--- src/rtl/text_serializer.sv ---
// Frames reader bytes (preamble + data, optional even parity) into a paced serial bitstream.
// Build option: define TEXT_SERIALIZER_PARITY_EN to append an even-parity bit after each data byte.
module text_serializer #(
    parameter int unsigned NUM_BYTES  = 10,
    parameter int unsigned BIT_CYCLES = 4,
    parameter logic [7:0]  PREAMBLE   = 8'hA5
) (
    input  logic       clk,
    input  logic       reset,
    input  logic       start,
    input  logic [7:0] byte_in,
    output logic       byte_req,
    output logic       bit_out,
    output logic       bit_valid,
    output logic       busy,
    output logic       done
);

`ifdef TEXT_SERIALIZER_PARITY_EN
    typedef enum logic [2:0] {IDLE, PRE, DATA, PAR, DONE} state_t;
`else
    typedef enum logic [2:0] {IDLE, PRE, DATA, DONE} state_t;
`endif

    localparam logic [7:0] CYC_LAST  = 8'(BIT_CYCLES - 1);
    localparam logic [7:0] BYTE_LAST = 8'(NUM_BYTES - 1);

    state_t      state, state_nxt;
    logic [7:0]  shreg, shreg_nxt;
    logic [7:0]  cyc_cnt, cyc_nxt;
    logic [3:0]  bit_cnt, bit_cnt_nxt;
    logic [7:0]  byte_cnt, byte_cnt_nxt;
    logic        bit_out_nxt, valid_nxt, req_nxt, busy_nxt, done_nxt;
    logic        bit_end, load_byte, finish_byte;
`ifdef TEXT_SERIALIZER_PARITY_EN
    logic        par_acc, par_nxt;
`endif

    always_ff @(posedge clk or negedge reset) begin
        if (!reset) begin
            state     <= IDLE;
            shreg     <= 8'd0;
            cyc_cnt   <= 8'd0;
            bit_cnt   <= 4'd0;
            byte_cnt  <= 8'd0;
            bit_out   <= 1'b0;
            bit_valid <= 1'b0;
            byte_req  <= 1'b0;
            busy      <= 1'b0;
            done      <= 1'b0;
        end else begin
            state     <= state_nxt;
            shreg     <= shreg_nxt;
            cyc_cnt   <= cyc_nxt;
            bit_cnt   <= bit_cnt_nxt;
            byte_cnt  <= byte_cnt_nxt;
            bit_out   <= bit_out_nxt;
            bit_valid <= valid_nxt;
            byte_req  <= req_nxt;
            busy      <= busy_nxt;
            done      <= done_nxt;
        end
    end

`ifdef TEXT_SERIALIZER_PARITY_EN
    always_ff @(posedge clk or negedge reset) begin
        if (!reset) par_acc <= 1'b0;
        else        par_acc <= par_nxt;
    end
`endif

    // Outputs are computed one cycle ahead so every output leaves a flop.
    always_comb begin
        state_nxt    = state;
        shreg_nxt    = shreg;
        cyc_nxt      = cyc_cnt;
        bit_cnt_nxt  = bit_cnt;
        byte_cnt_nxt = byte_cnt;
        bit_out_nxt  = bit_out;
        valid_nxt    = bit_valid;
        req_nxt      = 1'b0;
        busy_nxt     = busy;
        done_nxt     = 1'b0;
        load_byte    = 1'b0;
        finish_byte  = 1'b0;
`ifdef TEXT_SERIALIZER_PARITY_EN
        par_nxt      = par_acc;
`endif
        bit_end      = (cyc_cnt == CYC_LAST);

        case (state)
            IDLE: begin
                bit_out_nxt = 1'b0;
                valid_nxt   = 1'b0;
                busy_nxt    = 1'b0;
                if (start) begin
                    state_nxt    = PRE;
                    shreg_nxt    = PREAMBLE;
                    cyc_nxt      = 8'd0;
                    bit_cnt_nxt  = 4'd0;
                    byte_cnt_nxt = 8'd0;
                    bit_out_nxt  = PREAMBLE[7];
                    valid_nxt    = 1'b1;
                    busy_nxt     = 1'b1;
                end
            end
            PRE: begin
                if (bit_end) begin
                    cyc_nxt = 8'd0;
                    if (bit_cnt == 4'd7) begin
                        load_byte = 1'b1;
                    end else begin
                        bit_cnt_nxt = bit_cnt + 4'd1;
                        shreg_nxt   = {shreg[6:0], 1'b0};
                        bit_out_nxt = shreg[6];
                    end
                end else begin
                    cyc_nxt = cyc_cnt + 8'd1;
                end
            end
            DATA: begin
                if (bit_end) begin
                    cyc_nxt = 8'd0;
`ifdef TEXT_SERIALIZER_PARITY_EN
                    par_nxt = par_acc ^ shreg[0];
`endif
                    if (bit_cnt == 4'd7) begin
`ifdef TEXT_SERIALIZER_PARITY_EN
                        state_nxt   = PAR;
                        bit_out_nxt = par_acc ^ shreg[0];
`else
                        finish_byte = 1'b1;
`endif
                    end else begin
                        bit_cnt_nxt = bit_cnt + 4'd1;
                        shreg_nxt   = {1'b0, shreg[7:1]};
                        bit_out_nxt = shreg[1];
                    end
                end else begin
                    cyc_nxt = cyc_cnt + 8'd1;
                end
            end
`ifdef TEXT_SERIALIZER_PARITY_EN
            PAR: begin
                if (bit_end) finish_byte = 1'b1;
                else         cyc_nxt = cyc_cnt + 8'd1;
            end
`endif
            DONE: begin
                state_nxt = IDLE;
            end
            default: begin
                state_nxt = IDLE;
            end
        endcase

        if (finish_byte) begin
            if (byte_cnt < BYTE_LAST) begin
                byte_cnt_nxt = byte_cnt + 8'd1;
                load_byte    = 1'b1;
            end else begin
                state_nxt    = DONE;
                byte_cnt_nxt = 8'd0;
                cyc_nxt      = 8'd0;
                bit_cnt_nxt  = 4'd0;
                bit_out_nxt  = 1'b0;
                valid_nxt    = 1'b0;
                busy_nxt     = 1'b0;
                done_nxt     = 1'b1;
            end
        end

        // Entering DATA: latch the reader byte and step the reader exactly once.
        if (load_byte) begin
            state_nxt   = DATA;
            shreg_nxt   = byte_in;
            bit_out_nxt = byte_in[0];
            bit_cnt_nxt = 4'd0;
            cyc_nxt     = 8'd0;
            req_nxt     = 1'b1;
`ifdef TEXT_SERIALIZER_PARITY_EN
            par_nxt     = 1'b0;
`endif
        end
    end

endmodule

--- config.mk ---
export PLATFORM = ihp-sg13g2
export DESIGN_NAME = text_serializer
export DESIGN_NICKNAME = d
export VERILOG_FILES = /design/src/rtl/text_serializer.sv
export SDC_FILE = /design/constraint.sdc
export NUM_CORES = 1
export LEC_CHECK = 0
export BUFFER_PORTS_ARGS = -buffer_cell sg13g2_buf_1
export CAP_MARGIN = 40
export CORE_UTILIZATION = 62
export DETAILED_ROUTE_END_ITERATION = 10
export PLACE_DENSITY_LB_ADDON = 0.25
export SKIP_CTS_REPAIR_TIMING = 1
export SLEW_MARGIN = 20
export SYNTH_ARGS = -nofsm -noshare
export SYNTH_HDL_FRONTEND = slang
export SYNTH_SLANG_ARGS = --single-unit
--- constraint.sdc ---
create_clock -name clk -period 1.95 [get_ports clk]
set_input_delay 0.585 -clock clk [delete_from_list [all_inputs] [get_ports clk]]
set_output_delay 0.585 -clock clk [all_outputs]
set_load 0.1 [all_outputs]
==> results of run 1 <==
==> worst max-delay path by stage <==
stage	start	to	slack, ns	cells past startpoint
3_3_place_gp	cyc_cnt[2]	shreg[1]	0.51	5
6_report	state[1]	shreg[2]	0.43	6
3_5_place_dp	state[1]	shreg[3]	0.47	6
2_1_floorplan	start	bit_cnt[1]	0.74	5
5_1_grt	cyc_cnt[2]	shreg[4]	0.31	5
4_1_cts	state[1]	shreg[3]	0.46	6
==> flip-flops by register name, summed over array words and instances, names as in the netlist, 2 cells and up <==
register  flops
state         2
cyc_cnt       8
shreg         8
bit_cnt       4
byte_cnt      4
==> cells in the final DEF, fill, tap and decap left out, types with 9 or more instances in the layout <==
master / count
a21oi_1: 9
buf_1: 27
buf_4: 9
dfrbpq_1: 31
inv_1: 15
mux2_1: 10
nand2_1: 17
nand2b_1: 9
nand3_1: 10
nor2_1: 15
nor3_1: 9
o21ai_1: 27
==> routing by layer <==
layer   GRT usage [%]  wire [um]  up-vias  share of wire, %
Metal1              -          -      798                 -
Metal2           21.6       2860      681                51
Metal3           10.9       2280       81                40
Metal4          0.174        448        4               8.0
Metal5              0         30        -              0.53
==> area by class of cell <==
type                       count  area (um^2)  area share (%)
clock buffer                   9          131            3.80
sequential                    31         1520            44.2
multi-input combinational    149         1510            43.9
inverter                      14         76.2            2.22
timing repair buffer          27          196            5.70
clock inverter                 1         5.44           0.158
==> power breakdown <==
group	switching (W)	total (W)	internal, W
combinational	0.000319	0.000519	0.000200
clock	0.000145	0.000315	0.000170
sequential	0.000126	0.00128	0.00116
==> cell families (layout without fill, tap and decap cells) <==
family	Yosys count	count (layout)	synth area share, %
buf+inv	23	51	4.85
mux	10	10	5.70
xor+xnor	2	2	0.912
compound gates	51	51	16.4
simple gates	86	86	24.4
flops	31	31	47.7
==> metrics by stage <==
step | worst slack (ns) | hold WS [ns] | std cells
finish | 0.435 | 0.306 | 231
global route | 0.305 | 0.330 | 231
CTS | 0.460 | 0.310 | 231
detailed placement | 0.474 | 0.300 | 221
global placement | 0.514 | 0.297 | 221
floorplan | 0.743 | 0.271 | 203
==> critical path: cells and delay by family (launching register included) <==
kind                   cells  cell delay, ns
AND/OR/NAND/NOR            3            0.68
AO/OA/AOI/OAI              2            0.36
flip-flops                 1            0.23
buffers and inverters      1            0.13
==> impl_table.tex, run 1 <==
\begin{tabular}{lr}
\hline
Metric & Value \\
\hline
\multicolumn{2}{l}{\textbf{Die}} \\
\quad Starting utilization of the core area & 65.8\% \\
\quad I/O pin count & 16 \\
\quad Number of standard-cell rows in the floorplan & 18 \\
\quad Die height & approximately 110 um \\
\quad Total Die Area & between 10000 and 15000 um\^{}2 \\
\quad Tapcell count & 0 \\
\quad Placeable core region & 4830 um\^{}2 \\
\quad Width of the die & between 100 and 150 um \\
\multicolumn{2}{l}{\textbf{Cells and area}} \\
\quad Final design instance area without fill & between 3000 and 4000 um\^{}2 \\
\quad Final core occ & a little under three quarters \\
\quad Antenna Diode Count & 0 \\
\quad Count of fill cells added during filler insertion & roughly 220 \\
\quad Ratio of cells with drive above 1 in the final layout & approximately 4.8\% \\
\quad Number of nets at the end of the flow & $\sim$240 \\
\quad Area grow syn2layout & 7.98\% \\
\multicolumn{2}{l}{\textbf{CTS}} \\
\quad Clock tree root buffer cell & buf\_4 \\
\quad Number of clock buffers inserted by TritonCTS & 9 \\
\quad TritonCTS clock tree & built \\
\quad Clk slew on worst S/H paths & 0.04 ns \\
\quad Htree depth & 3 \\
\quad Clock Sink Count & 31 \\
\quad Clock latency of the later-clocked register in the worst-skew pair & approximately 0.22 ns \\
\quad Clk buf depth & 2 \\
\multicolumn{2}{l}{\textbf{Min path}} \\
\quad End point of the most critical hold path & bit\_valid \\
\quad Class of the tightest hold or removal check & reg2reg \\
\quad Worst hold path depth & 2 \\
\quad Worst Min Path Start & bit\_valid \\
\multicolumn{2}{l}{\textbf{Routing}} \\
\quad Number of vias in the routed layout & between 1500 and 2000 \\
\quad Number of iterations in the first detailed-routing pass & 4 \\
\quad Per-cell routed wire length & about 24 um \\
\quad Number of antenna-violating nets in the routed design & 0 \\
\quad Vias per std cell & slightly below 7 \\
\quad Residual DRC count & 0 \\
\quad Final routed wirelength across all metal layers & around 5600 um \\
\quad Starting DRC count in detailed routing & 146 \\
\multicolumn{2}{l}{\textbf{Timing}} \\
\quad Max Slew Vio Count & 0 \\
\quad Pins over their fanout limit & 0 \\
\quad Max-slew headroom & 83.2\% \\
\quad Unrepaired setup endpoints after global routing & false \\
\quad Fmax & 660 MHz \\
\quad Finish-stage setup viols & 0 \\
\quad Count of final hold-check violations & 0 \\
\quad Worst slew pin tran & 0.421 ns \\
\quad Setup total negative slack & 0 ns \\
\quad Minimum clock period & 1.52 ns \\
\quad Max Clock Skew & between 0.005 and 0.006 ns \\
\quad Fraction of the cycle the final worst path needs & 77.7\% \\
\multicolumn{2}{l}{\textbf{Yosys}} \\
\quad Post-synth design cell area & 3180 um\^{}2 \\
\quad Primary FF master, synth & dfrbpq\_1 \\
\quad Synthesized instance count & between 200 and 250 \\
\quad Share of synthesized area occupied by flip-flops and latches & 47.7\% \\
\quad Most area-hungry cell type in the Yosys netlist & dfrbpq\_1 \\
\quad Synth top area cells & dfrbpq\_1 (48\%), o21ai\_1 (7.7\%), mux2\_1 (5.7\%) \\
\quad Post-synthesis register bit count & 31 \\
\quad Area share of the largest cell type after synthesis & a little under half \\
\quad List of most frequent post-synthesis cells & dfrbpq\_1 (31), o21ai\_1 (27), nand2\_1 (17) \\
\quad Syn avg cell area & roughly 16 um\^{}2 \\
\quad Total of warnings raised by yosys & 1 \\
\quad Cell with the most instances after synthesis & dfrbpq\_1 \\
\quad Number of distinct library cell variants in the gate-level netlist after synthesis & 26 \\
\quad Post-synth net total & 214 \\
\multicolumn{2}{l}{\textbf{Worst setup path}} \\
\quad CP cell instances & buf\_1 -> nor2b\_1 -> nand2b\_1 -> nand3\_1 -> a221oi\_1 -> a21oi\_1 \\
\quad End of the worst register-to-register path & shreg[2] \\
\quad R2R Setup Slk & $\sim$0.43 ns \\
\quad Delay of the slowest cell on the worst path & 0.26 ns \\
\quad Largest fanout on the critical path & 8 \\
\quad Required @ worst endpoint & roughly 2.1 ns \\
\quad FF-to-FF path depth & 6 \\
\quad Path type of the worst setup path & reg2reg \\
\quad Arrival @ worst endpoint & around 1.6 ns \\
\quad Nature of the critical path endpoint & flop \\
\quad Cell with the largest stage delay on the worst path & nand3\_1 \\
\quad Launching point of the worst reg2reg path & state[1] \\
\quad Kind of start point of the critical path & flop \\
\multicolumn{2}{l}{\textbf{GRT}} \\
\quad Wire length of the first global-routing pass & 9430 um \\
\quad Number of global-route vias before repair & about 1500 \\
\quad Largest net degree at the start of global routing & 9 \\
\quad Global route total overflow & 0 \\
\quad GR Util All Layers & a little under 8\% \\
\quad Initial antenna violation count & 0 \\
\multicolumn{2}{l}{\textbf{Status}} \\
\quad Outcome & completed \\
\multicolumn{2}{l}{\textbf{Place}} \\
\quad Count of buffers inserted at the top-level ports & 15 \\
\quad Half-perimeter wire length after detailed placement & about 4400 um \\
\quad Placed inst area & between 3000 and 4000 um\^{}2 \\
\quad Routability congestion estimate & just under 0.5 \\
\multicolumn{2}{l}{\textbf{Power}} \\
\quad Leakage & between 100 and 150 nW \\
\quad Power per unit of standard cell area & approximately 600 nW/um\^{}2 \\
\quad Power Total & 0.00212 W \\
\quad Largest voltage drop on the vdd net & around 4.1 mV \\
\multicolumn{2}{l}{\textbf{Flow run}} \\
\quad Max-cap viol count & 0 \\
\hline
\end{tabular}
No activity file was read; power rests on OpenSTA's default activity.
==> inputs of run 2 (changes only) <==
--- a/config.mk
+++ b/config.mk
@@ -7,7 +7,7 @@
 export LEC_CHECK = 0
 export BUFFER_PORTS_ARGS = -buffer_cell sg13g2_buf_1
 export CAP_MARGIN = 40
-export CORE_UTILIZATION = 62
+export CORE_UTILIZATION = 52
 export DETAILED_ROUTE_END_ITERATION = 10
 export PLACE_DENSITY_LB_ADDON = 0.25
 export SKIP_CTS_REPAIR_TIMING = 1
==> constraint.sdc (replaced) <==
create_clock -name clk -period 1.2 [get_ports clk]
set_input_delay 0.36 -clock clk [delete_from_list [all_inputs] [get_ports clk]]
set_output_delay 0.36 -clock clk [all_outputs]
set_load 0.1 [all_outputs]
==> run 2 against run 1 <==
Net effect: the run now ends with setup timing unresolved; critical path depth is the same; via count grew 8.2%; critical endpoint is now shreg[3]; fmax grew 26%; largest power group unchanged; global-route usage shrank 1.1 points; count of clock-buffer cells in the layout is the same; highest routed layer unchanged; wire length grew 3.9%.
==> impl_table.tex, run 2 (synthesized netlist as in run 1, its figures left out) <==
\begin{tabular}{lr}
\hline
Metric & Value \\
\hline
\multicolumn{2}{l}{\textbf{CTS}} \\
\quad Htree depth & 3 (unchanged) \\
\quad TritonCTS clock tree & built \\
\quad Clock tree root buffer cell & buf\_4 \\
\quad Number of clock buffers inserted by TritonCTS & 9 (unchanged) \\
\quad Clock latency of the later-clocked register in the worst-skew pair & 0.22 ns (about the same) \\
\quad Clk slew on worst S/H paths & 0.04 ns (about the same) \\
\quad Clock Sink Count & 31 (unchanged) \\
\quad Clk buf depth & 2 (unchanged) \\
\multicolumn{2}{l}{\textbf{Min path}} \\
\quad Class of the tightest hold or removal check & reg2reg \\
\quad Worst hold path depth & 1 (-1) \\
\quad Worst Min Path Start & bit\_cnt[2] \\
\multicolumn{2}{l}{\textbf{Worst setup path}} \\
\quad Launching point of the worst reg2reg path & state[0] \\
\quad R2R Setup Slk & -0.003 ns (-0.44 ns) \\
\quad Delay of the slowest cell on the worst path & 0.27 ns (about the same) \\
\quad Crit. path cell count & 6 (unchanged) \\
\quad Required @ worst endpoint & 1.30 ns (-0.75 ns) \\
\quad Arrival @ worst endpoint & 1.30 ns (-0.31 ns) \\
\quad Path type of the worst setup path & reg2reg \\
\quad Number of buffers and inverters on the critical path & 1 (unchanged) \\
\quad Nature of the critical path endpoint & flop \\
\quad Kind of start point of the critical path & flop \\
\quad Largest delay share family, worst path & simple AND/OR/NAND/NOR gates \\
\quad Cell with the largest stage delay on the worst path & dfrbpq\_1 \\
\quad CP cell instances & nor2b\_2 -> nand2b\_1 -> nand3\_1 -> buf\_2 -> a221oi\_1 -> mux2\_1 \\
\quad Largest fanout on the critical path & 8 (unchanged) \\
\quad FF-to-FF path depth & 6 (unchanged) \\
\quad Worst setup path startpoint & state[0] \\
\multicolumn{2}{l}{\textbf{Timing}} \\
\quad Max-slew headroom & 91.3\% (+8.1 points) \\
\quad Unrepaired setup endpoints after global routing & true \\
\quad Final Hold Slack & 0.303 ns (-0.00317 ns) \\
\quad Fmax & 832 MHz (+26\%) \\
\quad Max Clock Skew & 0.00470 ns (-0.000850 ns) \\
\quad Pins over their fanout limit & 0 (unchanged) \\
\quad Count of final hold-check violations & 0 (unchanged) \\
\quad Worst Slack Setup Final & -0.00251 ns (-0.437 ns) \\
\quad Minimum clock period & 1.20 ns (-0.313 ns) \\
\quad Max Slew Vio Count & 0 (unchanged) \\
\quad Finish-stage setup viols & 1 (+1) \\
\quad Fraction of the cycle the final worst path needs & 100\% (+23 points) \\
\quad Worst slew pin tran & 0.218 ns (-0.203 ns) \\
\multicolumn{2}{l}{\textbf{Power}} \\
\quad Proportion of total power due to net switching & 27.7\% (-0.17 points) \\
\quad Power Total & 0.00358 W (+69\%) \\
\quad Largest voltage drop on the vdd net & 7.08 mV (+71\%) \\
\quad Leakage & 147 nW (+38\%) \\
\quad Clk network pwr share & 14.2\% (-0.7 points) \\
\quad Cell internal pwr & 0.00259 W (+69\%) \\
\quad Sequential cell fraction of total power & 56.8\% (-3.8 points) \\
\quad Combinational fraction of design power & 29.0\% (+4.5 points) \\
\quad NetSw & 0.000991 W (+68\%) \\
\quad Power per unit of standard cell area & 941 nW/um\^{}2 (+53\%) \\
\multicolumn{2}{l}{\textbf{Die}} \\
\quad Width of the die & 113 um (+6.2\%) \\
\quad Number of standard-cell rows in the floorplan & 20 (+2) \\
\quad Die height & 113 um (+6.2\%) \\
\quad I/O pin count & 16 (unchanged) \\
\quad Total Die Area & 12800 um\^{}2 (+13\%) \\
\quad Tapcell count & 0 (unchanged) \\
\quad Placeable core region & 5880 um\^{}2 (+22\%) \\
\quad Starting utilization of the core area & 54.1\% (-12 points) \\
\multicolumn{2}{l}{\textbf{Cells and area}} \\
\quad Count of fill cells added during filler insertion & 314 (+45\%) \\
\quad Most common cell after layout, fill and taps aside & buf\_1 \\
\quad Area grow syn2layout & 19.5\% \\
\quad Count of placed standard cells in the final layout, fillers left out & 262 (+13\%) \\
\quad Largest regs & cyc\_cnt (8), shreg (8) \\
\quad Most used cells in the layout excluding fill and tap cells & buf\_1 (41), dfrbpq\_1 (30), o21ai\_1 (27) \\
\quad Antenna Diode Count & 0 (unchanged) \\
\quad Number of nets at the end of the flow & 274 (+13\%) \\
\quad Ratio of cells with drive above 1 in the final layout & 13.7\% (+9.0 points) \\
\multicolumn{2}{l}{\textbf{GRT}} \\
\quad Number of global-route vias before repair & 1571 (+3.2\%) \\
\quad Largest net degree at the start of global routing & 9 (unchanged) \\
\quad Global route total overflow & 0 (unchanged) \\
\quad Initial antenna violation count & 0 (unchanged) \\
\quad GR Util All Layers & 6.74\% (-1.1 points) \\
\quad Routing usage on Metal2 & 18.3\% (-3.3 points) \\
\quad Wire length of the first global-routing pass & 9390 um (-0.47\%) \\
\quad Metal4 Usage GRT & 0\% (-0.17 points) \\
\quad Gr busiest metal & Metal2 \\
\quad Metal3 demand-to-capacity share in global routing & 9.74\% (-1.2 points) \\
\multicolumn{2}{l}{\textbf{Routing}} \\
\quad Vias per std cell & 6.46 (-4.6\%) \\
\quad Final routed wirelength across all metal layers & 5840 um (+3.9\%) \\
\quad Starting DRC count in detailed routing & 149 (+2.1\%) \\
\quad Number of iterations in the first detailed-routing pass & 6 (+2) \\
\quad Number of vias in the routed layout & 1693 (+8.2\%) \\
\quad Residual DRC count & 0 (unchanged) \\
\quad Per-cell routed wire length & 22.3 um (-8.4\%) \\
\quad Number of antenna-violating nets in the routed design & 0 (unchanged) \\
\multicolumn{2}{l}{\textbf{Status}} \\
\quad Outcome & finished with violations \\
\quad Violations in the final reports & setup timing \\
\multicolumn{2}{l}{\textbf{Flow run}} \\
\quad Max-cap viol count & 0 (unchanged) \\
\multicolumn{2}{l}{\textbf{Place}} \\
\quad Count of buffers inserted at the top-level ports & 15 (unchanged) \\
\quad Routability congestion estimate & 0.453 (-6.2\%) \\
\quad Inst Count DP & 247 (+12\%) \\
\quad Half-perimeter wire length after detailed placement & 4440 um (+0.86\%) \\
\hline
\end{tabular}
==> run 2: area by class of cell <==
class	count	area [um^2]	area share (%)
multi-input cells	149	1540	40.6
flip-flops and latches	31	1520	40.0
clock buffers	9	131	3.44
clock inverters	1	5.44	0.143
inverters	14	76.2	2.00
repair buffers	58	526	13.8
==> run 2: power groups by stage <==
| stage | sequential, W | combinational (W) | clock (W) |
|---|---|---|---|
| 2_1_floorplan | 0.00221 | 0.000517 | 0 |
| 3_3_place_gp | 0.00203 | 0.000953 | 0 |
| 3_5_place_dp | 0.00204 | 0.000982 | 0 |
| 4_1_cts | 0.00203 | 0.000987 | 0.000521 |
| 5_1_grt | 0.00207 | 0.00114 | 0.000573 |
| 6_report | 0.00203 | 0.00104 | 0.000510 |
==> run 2: worst paths after layout <==
kind | endpoint
setup / recovery | shreg[3]
max in group asynchronous | shreg[6]
hold / removal | bit_cnt[2]
min in group asynchronous | cyc_cnt[5]
hold reg to reg | bit_cnt[2]
setup reg to reg | shreg[3]
==> run 2: layer usage <==
| metal | vias up | wire length, um | share of wire, % |
|---|---|---|---|
| Metal5 | - | 18 | 0.31 |
| Metal4 | 2 | 396 | 6.8 |
| Metal3 | 78 | 2430 | 42 |
| Metal2 | 753 | 2990 | 51 |
| Metal1 | 860 | - | - |
==> run 2: stage by stage <==
| stage | instance area [um^2] | util (%) | setup slack [ns] | TNS (ns) |
|---|---|---|---|---|
| 6_report | 3800 | 64.7 | -0.00251 | -0.00251 |
| 5_1_grt | 3800 | 64.7 | -0.0679 | -0.578 |
| 4_1_cts | 3670 | 62.5 | -0.0247 | -0.0836 |
| 3_5_place_dp | 3540 | 60.2 | -0.00766 | -0.0151 |
| 3_3_place_gp | 3540 | 60.2 | 0.0135 | 0 |
| 2_1_floorplan | 3180 | - | 0.0302 | 0 |
==> inputs of run 3 (changes only) <==
--- a/config.mk
+++ b/config.mk
@@ -7,8 +7,11 @@
 export LEC_CHECK = 0
 export BUFFER_PORTS_ARGS = -buffer_cell sg13g2_buf_1
 export CAP_MARGIN = 40
-export CORE_UTILIZATION = 52
+export CELL_PAD_IN_SITES_DETAIL_PLACEMENT = 0
+export CELL_PAD_IN_SITES_GLOBAL_PLACEMENT = 1
+export CORE_UTILIZATION = 42
 export DETAILED_ROUTE_END_ITERATION = 10
+export HOLD_SLACK_MARGIN = 0.1
 export PLACE_DENSITY_LB_ADDON = 0.25
 export SKIP_CTS_REPAIR_TIMING = 1
 export SLEW_MARGIN = 20
==> run 3 against run 2 <==
Net effect: the flow still finishes with violations (setup timing); power shrank 0.46%; register-to-register slack got worse by 0.02 ns; critical endpoint is now shreg[1]; worst hold slack improved by 0.0038 ns; count of clock-buffer cells in the layout is the same; highest routed layer is now Metal4.
==> impl_table.tex, run 3 (synthesized netlist as in run 1, its figures left out) <==
\begin{tabular}{lr}
\hline
Metric & Value \\
\hline
\multicolumn{2}{l}{\textbf{Timing}} \\
\quad Worst Slack Setup Final & -0.0177 ns (-0.0152 ns) \\
\quad Pins over their fanout limit & 0 (unchanged) \\
\quad Fmax & 821 MHz (-1.2\%) \\
\quad Finish-stage setup viols & 7 (+6) \\
\quad Worst slew pin tran & 0.246 ns (+0.0284 ns) \\
\quad Setup total negative slack & -0.0685 ns (-0.0659 ns) \\
\quad Max-slew headroom & 90.2\% (-1.1 points) \\
\quad Final Hold Slack & 0.306 ns (+0.00375 ns) \\
\quad Max Slew Vio Count & 0 (unchanged) \\
\quad Minimum clock period & 1.22 ns (+0.0152 ns) \\
\quad Fraction of the cycle the final worst path needs & 101\% (+1.3 points) \\
\quad Unrepaired setup endpoints after global routing & true \\
\quad Count of final hold-check violations & 0 (unchanged) \\
\quad Max Clock Skew & 0.00507 ns (+0.000369 ns) \\
\multicolumn{2}{l}{\textbf{Cells and area}} \\
\quad Count of fill cells added during filler insertion & 436 (+39\%) \\
\quad Most used cells in the layout excluding fill and tap cells & buf\_1 (45), dfrbpq\_1 (31), o21ai\_1 (27) \\
\quad Area grow syn2layout & 17.3\% \\
\quad Ratio of cells with drive above 1 in the final layout & 10.6\% (-3.1 points) \\
\quad Largest regs & cyc\_cnt (8), shreg (8) \\
\quad Most common cell after layout, fill and taps aside & buf\_1 \\
\quad Number of nets at the end of the flow & 275 (+0.36\%) \\
\quad Final core occ & 51.9\% (-13 points) \\
\quad Antenna Diode Count & 0 (unchanged) \\
\quad Final design instance area without fill & 3730 um\^{}2 (-1.9\%) \\
\multicolumn{2}{l}{\textbf{Status}} \\
\quad Violations in the final reports & setup timing \\
\quad Outcome & finished with violations \\
\multicolumn{2}{l}{\textbf{Place}} \\
\quad Routability congestion estimate & 0.447 (-1.3\%) \\
\quad Setup slack after placement & -0.0344 ns (-0.0268 ns) \\
\quad Count of buffers inserted at the top-level ports & 15 (unchanged) \\
\quad Half-perimeter wire length after detailed placement & 4770 um (+7.5\%) \\
\quad Placed inst area & 3510 um\^{}2 (-0.87\%) \\
\multicolumn{2}{l}{\textbf{Routing}} \\
\quad Final routed wirelength across all metal layers & 6160 um (+5.5\%) \\
\quad Number of iterations in the first detailed-routing pass & 4 (-2) \\
\quad Per-cell routed wire length & 23.4 um (+5.1\%) \\
\quad Vias per std cell & 6.31 (-2.3\%) \\
\quad Residual DRC count & 0 (unchanged) \\
\quad Number of antenna-violating nets in the routed design & 0 (unchanged) \\
\quad Starting DRC count in detailed routing & 111 (-26\%) \\
\quad Number of vias in the routed layout & 1660 (-1.9\%) \\
\multicolumn{2}{l}{\textbf{GRT}} \\
\quad Global route total overflow & 0 (unchanged) \\
\quad Largest net degree at the start of global routing & 9 (unchanged) \\
\quad GR Util All Layers & 6.11\% (-0.63 points) \\
\quad Wire length of the first global-routing pass & 9920 um (+5.7\%) \\
\quad Initial antenna violation count & 0 (unchanged) \\
\quad Number of global-route vias before repair & 1655 (+5.3\%) \\
\multicolumn{2}{l}{\textbf{CTS}} \\
\quad Clock latency of the later-clocked register in the worst-skew pair & 0.22 ns (about the same) \\
\quad Clock tree root buffer cell & buf\_4 \\
\quad TritonCTS clock tree & built \\
\quad Number of clock buffers inserted by TritonCTS & 9 (unchanged) \\
\quad Clk buf depth & 2 (unchanged) \\
\quad Clock Sink Count & 31 (unchanged) \\
\quad Clk slew on worst S/H paths & 0.04 ns (about the same) \\
\quad Htree depth & 3 (unchanged) \\
\multicolumn{2}{l}{\textbf{Power}} \\
\quad Power per unit of standard cell area & 955 nW/um\^{}2 (+1.4\%) \\
\quad Leakage & 229 nW (+55\%) \\
\quad Largest voltage drop on the vdd net & 9.52 mV (+34\%) \\
\multicolumn{2}{l}{\textbf{Worst setup path}} \\
\quad FF-to-FF path depth & 7 (+1) \\
\quad Largest fanout on the critical path & 6 (-2) \\
\quad Path type of the worst setup path & reg2reg \\
\quad Kind of start point of the critical path & flop \\
\quad Arrival @ worst endpoint & 1.32 ns (+0.02 ns) \\
\quad Delay of the slowest cell on the worst path & 0.20 ns (-0.07 ns) \\
\quad Required @ worst endpoint & 1.30 ns (about the same) \\
\quad Cell with the largest stage delay on the worst path & nor4\_2 \\
\quad CP cell instances & nand3b\_1 -> nor4\_2 -> buf\_1 -> nand3\_1 -> buf\_4 -> a221oi\_1 -> mux2\_1 \\
\quad Nature of the critical path endpoint & flop \\
\multicolumn{2}{l}{\textbf{Die}} \\
\quad I/O pin count & 16 (unchanged) \\
\quad Width of the die & 122 um (+7.8\%) \\
\quad Placeable core region & 7190 um\^{}2 (+22\%) \\
\quad Tapcell count & 0 (unchanged) \\
\quad Number of standard-cell rows in the floorplan & 22 (+10\%) \\
\quad Total Die Area & 14900 um\^{}2 (+16\%) \\
\quad Die height & 122 um (+7.8\%) \\
\quad Starting utilization of the core area & 44.3\% (-9.8 points) \\
\multicolumn{2}{l}{\textbf{Min path}} \\
\quad Class of the tightest hold or removal check & reg2reg \\
\quad Worst hold path depth & 2 (+1) \\
\multicolumn{2}{l}{\textbf{Flow run}} \\
\quad Max-cap viol count & 0 (unchanged) \\
\hline
\end{tabular}
run 3: per-layer routing:
metal   GRT usage, %  wire length (um)
Metal3          9.71              2730
Metal5             0                 0
Metal4         0.224               227
Metal2          15.2              3200
run 3: stage by stage:
| step | instances | power, W |
|---|---|---|
| floorplan | 203 | 0.00273 |
| CTS | 257 | 0.00355 |
| global placement | 247 | 0.00298 |
| global route | 263 | 0.00377 |
| detailed placement | 247 | 0.00303 |
| finish | 263 | 0.00356 |
run 3: area by class of cell:
type	instances	area, um^2	area share, %
multi-input combinational	149	1530	40.9
sequential	31	1520	40.7
timing repair buffer	59	475	12.7
clock buffer	9	131	3.50
inverter	14	76.2	2.04
clock inverter	1	5.44	0.146
run 3: critical path, delay by kind of cell, from the launching register on:
family,cells,cell delay (ns)
compound gates,1,0.16
simple gates,3,0.43
mux,1,0.13
flops,1,0.17
buf+inv,2,0.21
run 3: where the power goes:
part           total (W)  internal [W]  switching, W
clock network   0.000517      0.000276      0.000240
registers        0.00202       0.00188      0.000141
logic            0.00103      0.000410      0.000618
run 3: final timing paths:
kind                            slack (ns)       start         to
worst min register to register        0.31   bit_valid  bit_valid
max in group asynchronous             0.46       reset   byte_req
worst max register to register       -0.02  cyc_cnt[2]   shreg[1]
worst max-delay path                 -0.02  cyc_cnt[2]   shreg[1]
worst min-delay path                  0.31   bit_valid  bit_valid
min in group asynchronous             0.42       reset   shreg[2]
